===== src/rtl/ttt_pkg.sv =====
// Shared types and constants for the tic-tac-toe move controller.
package ttt_pkg;

  localparam int unsigned N_CELLS   = 9;
  localparam logic [3:0]  LAST_CELL = 4'd8;

  typedef enum logic [2:0] {
    S_PLAY   = 3'd0,
    S_COMMIT = 3'd1,
    S_CHECK  = 3'd2,
    S_OVER   = 3'd3,
    S_CLEAR  = 3'd4
  } state_t;

  typedef enum logic [1:0] {
    WIN_NONE = 2'b00,
    WIN_X    = 2'b01,
    WIN_O    = 2'b10,
    WIN_DRAW = 2'b11
  } winner_t;

  // Rows, columns, then the two diagonals.
  localparam logic [7:0][N_CELLS-1:0] WIN_LINES = {
    9'h054, 9'h111, 9'h124, 9'h092, 9'h049, 9'h1C0, 9'h038, 9'h007
  };

  function automatic logic has_win(input logic [N_CELLS-1:0] marks);
    logic hit;
    hit = 1'b0;
    for (int unsigned i = 0; i < 8; i++) begin
      if ((marks & WIN_LINES[i]) == WIN_LINES[i]) hit = 1'b1;
    end
    return hit;
  endfunction

endpackage


===== src/rtl/btn_sync_edge.sv =====
// Button synchroniser followed by a registered rising-edge pulse.
module btn_sync_edge #(
  parameter int unsigned SYNC_STAGES = 2
) (
  input  logic clk,
  input  logic rst_n,
  input  logic btn_i,
  output logic ev_o
);

  logic [SYNC_STAGES-1:0] sync_q;
  logic                   prev_q;
  logic                   ev_q;

  always_ff @(posedge clk or negedge rst_n) begin
    if (!rst_n) begin
      sync_q <= '0;
      prev_q <= 1'b0;
      ev_q   <= 1'b0;
    end else begin
      sync_q <= {sync_q[SYNC_STAGES-2:0], btn_i};
      prev_q <= sync_q[SYNC_STAGES-1];
      ev_q   <= sync_q[SYNC_STAGES-1] & ~prev_q;
    end
  end

  assign ev_o = ev_q;

endmodule


===== src/rtl/ttt_move_ctrl.sv =====
// Tic-tac-toe move controller: cursor, mark placement, turn and result tracking.
module ttt_move_ctrl
  import ttt_pkg::*;
#(
  parameter int unsigned SYNC_STAGES  = 2,
  parameter logic        FIRST_PLAYER = 1'b0
) (
  input  logic       clk,
  input  logic       rst_n,
  input  logic       btn_next,
  input  logic       btn_prev,
  input  logic       btn_place,
  input  logic       btn_new,
  output logic [3:0] sel,
  output logic       wr_en,
  output logic       player,
  output logic [8:0] board_x,
  output logic [8:0] board_o,
  output logic       reject,
  output logic       game_over,
  output logic [1:0] winner
);

  logic ev_next, ev_prev, ev_place, ev_new;

  btn_sync_edge #(.SYNC_STAGES(SYNC_STAGES)) u_next  (.clk(clk), .rst_n(rst_n), .btn_i(btn_next),  .ev_o(ev_next));
  btn_sync_edge #(.SYNC_STAGES(SYNC_STAGES)) u_prev  (.clk(clk), .rst_n(rst_n), .btn_i(btn_prev),  .ev_o(ev_prev));
  btn_sync_edge #(.SYNC_STAGES(SYNC_STAGES)) u_place (.clk(clk), .rst_n(rst_n), .btn_i(btn_place), .ev_o(ev_place));
  btn_sync_edge #(.SYNC_STAGES(SYNC_STAGES)) u_new   (.clk(clk), .rst_n(rst_n), .btn_i(btn_new),   .ev_o(ev_new));

  state_t               state_q, state_d;
  winner_t              winner_q, winner_d;
  logic [3:0]           sel_q, sel_d;
  logic                 player_q, player_d;
  logic [N_CELLS-1:0]   bx_q, bx_d, bo_q, bo_d;
  logic                 reject_q, reject_d;
  logic [N_CELLS-1:0]   sel_mask;
  logic                 cursor_ok;

  assign sel_mask  = 9'b1 << sel_q;
  assign cursor_ok = (state_q == S_PLAY) || (state_q == S_OVER);

  always_comb begin
    state_d  = state_q;
    winner_d = winner_q;
    sel_d    = sel_q;
    player_d = player_q;
    bx_d     = bx_q;
    bo_d     = bo_q;
    reject_d = 1'b0;

    // Cursor only moves when no higher-priority event fires; next+prev cancel.
    if (cursor_ok && !ev_new && !ev_place && (ev_next ^ ev_prev)) begin
      if (ev_next) sel_d = (sel_q == LAST_CELL) ? '0 : sel_q + 4'd1;
      else         sel_d = (sel_q == '0) ? LAST_CELL : sel_q - 4'd1;
    end

    case (state_q)
      S_PLAY: begin
        if (ev_new) begin
          state_d = S_CLEAR;
        end else if (ev_place) begin
          if (((bx_q | bo_q) & sel_mask) != '0) reject_d = 1'b1;
          else                                  state_d  = S_COMMIT;
        end
      end
      S_COMMIT: begin
        if (player_q) bo_d = bo_q | sel_mask;
        else          bx_d = bx_q | sel_mask;
        state_d = S_CHECK;
      end
      S_CHECK: begin
        if (has_win(player_q ? bo_q : bx_q)) begin
          winner_d = player_q ? WIN_O : WIN_X;
          state_d  = S_OVER;
        end else if (&(bx_q | bo_q)) begin
          winner_d = WIN_DRAW;
          state_d  = S_OVER;
        end else begin
          player_d = ~player_q;
          state_d  = S_PLAY;
        end
      end
      S_OVER: begin
        if (ev_new) state_d = S_CLEAR;
      end
      S_CLEAR: begin
        bx_d     = '0;
        bo_d     = '0;
        winner_d = WIN_NONE;
        player_d = FIRST_PLAYER;
        state_d  = S_PLAY;
      end
      default: state_d = S_PLAY;
    endcase
  end

  always_ff @(posedge clk or negedge rst_n) begin
    if (!rst_n) begin
      state_q  <= S_PLAY;
      winner_q <= WIN_NONE;
      sel_q    <= '0;
      player_q <= FIRST_PLAYER;
      bx_q     <= '0;
      bo_q     <= '0;
      reject_q <= 1'b0;
    end else begin
      state_q  <= state_d;
      winner_q <= winner_d;
      sel_q    <= sel_d;
      player_q <= player_d;
      bx_q     <= bx_d;
      bo_q     <= bo_d;
      reject_q <= reject_d;
    end
  end

  assign sel       = sel_q;
  assign wr_en     = (state_q == S_COMMIT);
  assign player    = player_q;
  assign board_x   = bx_q;
  assign board_o   = bo_q;
  assign reject    = reject_q;
  assign game_over = (state_q == S_OVER);
  assign winner    = winner_q;

endmodule

===== config.mk =====
export PLATFORM = asap7
export DESIGN_NAME = ttt_move_ctrl
export DESIGN_NICKNAME = d
export VERILOG_FILES = /design/src/rtl/ttt_pkg.sv /design/src/rtl/btn_sync_edge.sv /design/src/rtl/ttt_move_ctrl.sv
export SDC_FILE = /design/constraint.sdc
export NUM_CORES = 1
export LEC_CHECK = 0
export ABC_AREA = 1
export BUFFER_PORTS_ARGS = -buffer_cell BUFx2_ASAP7_75t_R
export CELL_PAD_IN_SITES_DETAIL_PLACEMENT = 1
export CELL_PAD_IN_SITES_GLOBAL_PLACEMENT = 2
export CORE_MARGIN = 1
export CORE_UTILIZATION = 39
export CORNER = TC
export DETAILED_ROUTE_END_ITERATION = 16
export HOLD_SLACK_MARGIN = 12.0
export MAX_ROUTING_LAYER = M5
export PLACE_DENSITY_LB_ADDON = 0.1
export SLEW_MARGIN = 20
export SYNTH_ARGS = -nofsm -noshare
export SYNTH_HDL_FRONTEND = slang
export SYNTH_SLANG_ARGS = --single-unit

===== constraint.sdc =====
# times in ps, capacitances in fF
create_clock -name clk -period 364 [get_ports clk]
set_clock_uncertainty 5 [all_clocks]
set_input_delay 54.6 -clock clk [delete_from_list [all_inputs] [get_ports clk]]
set_output_delay 54.6 -clock clk [all_outputs]
set_load 1 [all_outputs]

==> metrics.md <==
| Metric | Value |
|---|---|
| Cell with the biggest individual delay on the critical path | DFFASRHQNx1_ASAP7_75t_R |
| Global route overflow | 0 |
| Predominant post-synthesis flop cell | DFFASRHQNx1_ASAP7_75t_R |
| Later-pin clock latency in the skew report | 60 ps |
| Fraction of layout cells with a size suffix above 1 | 0.344 |
| Sort of element at the end of the critical path | flip-flop |
| Max Buffers Root-to-Sink | 2 |
| Setup Fix Bufs, Post-CTS | 0 |
| Share of total power consumed by net switching | 0.477 |
| Clock group share of total power | 0.109 |
| Sequential fraction of the synthesis area | 0.444 |
| Synth top area cells | DFFASRHQNx1_ASAP7_75t_R 44%, NAND2x1_ASAP7_75t_R 11%, AND2x2_ASAP7_75t_R 6.6%, AO21x1_ASAP7_75t_R 6.6%, NAND2x2_ASAP7_75t_R 4.6% |
| I/O pins | 34 |
| Die Footprint | 142 µm² |
| H-tree depth | 2 |
| Worst min-delay path class | in -> async |
| Crit-path cells | BUFx6f, INVx13, NAND2x2, NAND2x2, NAND2x1, AOI21x1, NOR2x2, NAND3x2, NAND2x2, AND2x4, NOR2x2 |
| Setup violations, final | 0 |
| Initial cell density of the core | 0.400 |
| Placer's final routability congestion estimate | 0.554 |
| Transition at the pin with the smallest max-transition slack | 204 ps |
| Area of the mapped netlist | 38.4 µm² |
| Commonest cells in the netlist | 47 x NAND2x1_ASAP7_75t_R, 45 x DFFASRHQNx1_ASAP7_75t_R, 32 x INVx1_ASAP7_75t_R |
| Floorplan core area | 96.1 µm² |
| Worst setup SP type | flip-flop |
| Hold violation count in the final report | 0 |
| Type of the worst setup path | reg -> reg |
| Final max-slew violation count | 0 |
| Nets | 374 |
| CP max FO | 16 |
| Warnings, synthesis | 1 |
| Register clock-pin slew on the reported worst setup and hold paths | 51 ps |
| Clock sink count | 45 |
| Worst path buffer plus inverter count | 2 |
| Number of DRC violations after detailed-routing iteration 0 | 15 |
| DRT antenna net count | 0 |
| Area after DPL | 44.2 µm² |
| Fraction of registers with async set or reset after synthesis | 1.00 |
| Worst vdd ir | 3570 µV |
| Power per standard cell area | 15700 mW/mm² |
| Cell with the most instances after synthesis | NAND2x1_ASAP7_75t_R |
| Total power draw | 721 µW |
| LEAKAGE | 0.0322 µW |
| Category of cells accounting for the largest share of critical-path delay | simple AND/OR/NAND/NOR gates |
| Final wirelength | 732 µm |
| Clock tree from TritonCTS | built |
| Flip-flop and latch count after synthesis | 45 |
| Status | finished clean |
| Switching power of the nets | 344 µW |
| RSZ-0062 raised after global routing | no |
| Final standard cell area without fillers | 46.0 µm² |
| Maximum number of pins on one net before global-route repair | 46 |
| Achievable clock frequency | 3.25 GHz |
| Critical Path Most Common Cell | NAND2x2_ASAP7_75t_R |
| Internal portion of total power | 377 µW |
| Distinct cell type count of the synthesized netlist | 26 |
| Final critical delay including setup and external delays | 307 ps |
| Combinational share of power | 0.585 |
| Quantity of gates resized following cts | 0 |
| Inserted Diodes | 0 |
| Biggest area consumer among synthesized cells | DFFASRHQNx1_ASAP7_75t_R |
| Sequential group share of total power | 0.306 |
| Input/output buffers | 33 |
| Wire per inst | 1.66 µm |
| Clock buffer count from CTS | 5 |
| Mean Syn Cell Area | 0.139 µm² |
| Die Y-Extent | 11.9 µm |
| HPWL reported at the end of detailed placement | 581 µm |
| Delay of the slowest cell on the worst path | 70 ps |
| Total routing resource utilization after global routing | 0.0874 |
| Area share of the largest cell type after synthesis | 0.444 |
| Post-synthesis instance total | 277 |
| Via Count | 2522 |
| Depth of the most critical reg-to-reg path | 11 |
| Wire length of the first global-routing pass | 1190 µm |
| Via count of the first global-routing pass | 2461 |
| Die Width | 11.9 µm |
| Remaining routing DRC violations | 0 |
| Hold-fix buffers, CTS | 11 |
| Setup_tns | 0 ps |
| Placement Rows | 36 |
| Synth-to-Final Area Change | 19.8% |
| Depth of the critical timing path with buffers and inverters included | 11 |
| Clock root buffer | BUFx2_ASAP7_75t_R |
| Arrival @ worst endpoint | 351 ps |
| Crit share post-route | 0.844 |
| Number of vias per cell | 5.72 |
| Detailed-router iteration count before antenna repair | 3 |
| Reported max-cap violation count | 0 |
| Required time at the endpoint of the critical path | 408 ps |
| Relative slew margins | 0.363 |
-- worst paths after layout --
path / from / endpoint / slack [ps]
setup / recovery: player$_DFFE_PN0P_ / winner[0]$_DFFE_PN0P_ / 57
hold / removal: rst_n / u_new.sync_q[0]$_DFF_PN0_ / 19
setup reg to reg: player$_DFFE_PN0P_ / winner[0]$_DFFE_PN0P_ / 57
hold reg to reg: u_next.sync_q[0]$_DFF_PN0_ / u_next.sync_q[1]$_DFF_PN0_ / 37
max in group asynchronous: rst_n / board_o[1]$_DFFE_PN0P_ / 287
min in group clk: btn_place / u_place.sync_q[0]$_DFF_PN0_ / 31
-- cell type report --
class	instances	area, µm²
clock inverter	3	0.583
clock buffer	5	0.365
tie	45	1.97
sequential	45	17.1
fill	689	50.1
tap	72	2.10
inverter	47	2.54
timing repair buffer	47	3.51
multi-input combinational	177	17.9
-- layout by cell type, fill, tap and decap left out, types with 5 or more instances in the layout --
| master | synthesis | routed |
|---|---|---|
| INVx1_ASAP7_75t_R | 32 | 32 |
| TIEHIx1_ASAP7_75t_R | 1 | 45 |
| DFFASRHQNx1_ASAP7_75t_R | 45 | 45 |
| AOI21x1_ASAP7_75t_R | 5 | 5 |
| NAND2x1_ASAP7_75t_R | 47 | 47 |
| AND3x1_ASAP7_75t_R | 6 | 6 |
| BUFx2_ASAP7_75t_R | 5 | 50 |
| OA21x2_ASAP7_75t_R | 6 | 6 |
| OAI21x1_ASAP7_75t_R | 7 | 7 |
| NOR2x1_ASAP7_75t_R | 16 | 16 |
| AO21x1_ASAP7_75t_R | 29 | 29 |
| AND2x2_ASAP7_75t_R | 29 | 29 |
| NOR2x2_ASAP7_75t_R | 5 | 5 |
| NAND2x2_ASAP7_75t_R | 12 | 12 |
| INVx2_ASAP7_75t_R | 12 | 12 |
-- power by group through the flow --
stage          registers, µW  logic, µW  clock network, µW
2_1_floorplan            222        354                  0
3_3_place_gp             225        423                  0
3_5_place_dp             226        424                  0
4_1_cts                  221        427               81.0
5_1_grt                  224        447               85.1
6_report                 220        421               78.9
-- sequential cells by signal, summed over array words and instances, names as in the netlist --
name and cells:
u_new.prev_q 1, winner 2, u_prev.sync_q 2, u_new.sync_q 2, u_next.sync_q 2, u_place.ev_o 1, board_x 9, board_o 9
u_new.ev_o 1, u_place.prev_q 1, u_next.prev_q 1, u_prev.prev_q 1, sel 4, u_next.ev_o 1, reject 1, u_place.sync_q 2
player 1, state_q 3, u_prev.ev_o 1
-- stage by stage --
| step | hold slack, ps | util | worst slack, ps | cells |
|---|---|---|---|---|
| after CTS | 13.7 | 0.478 | 56.1 | 440 |
| final | 18.9 | 0.479 | 56.6 | 441 |
| after detailed placement | 42.8 | 0.460 | 59.5 | 421 |
| after floorplan | 28.4 | - | 80.4 | 321 |
| after global placement | 41.7 | 0.460 | 63.7 | 421 |
| after global routing | 20.2 | 0.479 | 43.4 | 441 |
-- cell families (layout without fill, tap and decap cells) --
family | Yosys count | after routing | share of synthesized area
buffers and inverters | 54 | 102 | 0.0893
AO/OA/AOI/OAI | 48 | 48 | 0.122
flip-flops | 45 | 45 | 0.444
AND/OR/NAND/NOR | 129 | 129 | 0.343
other | 1 | 45 | 0.00114
-- layer usage --
metal | global-route usage | up-vias | wire length (µm) | part of all wire
M2 | 0.157 | 1461 | 314 | 0.43
M3 | 0.137 | 64 | 366 | 0.50
M1 | - | 978 | - | -
M5 | 0.0147 | 0 | 14 | 0.019
M6 | - | 0 | 0 | 0
M4 | 0.0179 | 19 | 37 | 0.051
M7 | - | - | 0 | 0
(Power assumes the default switching activity.)
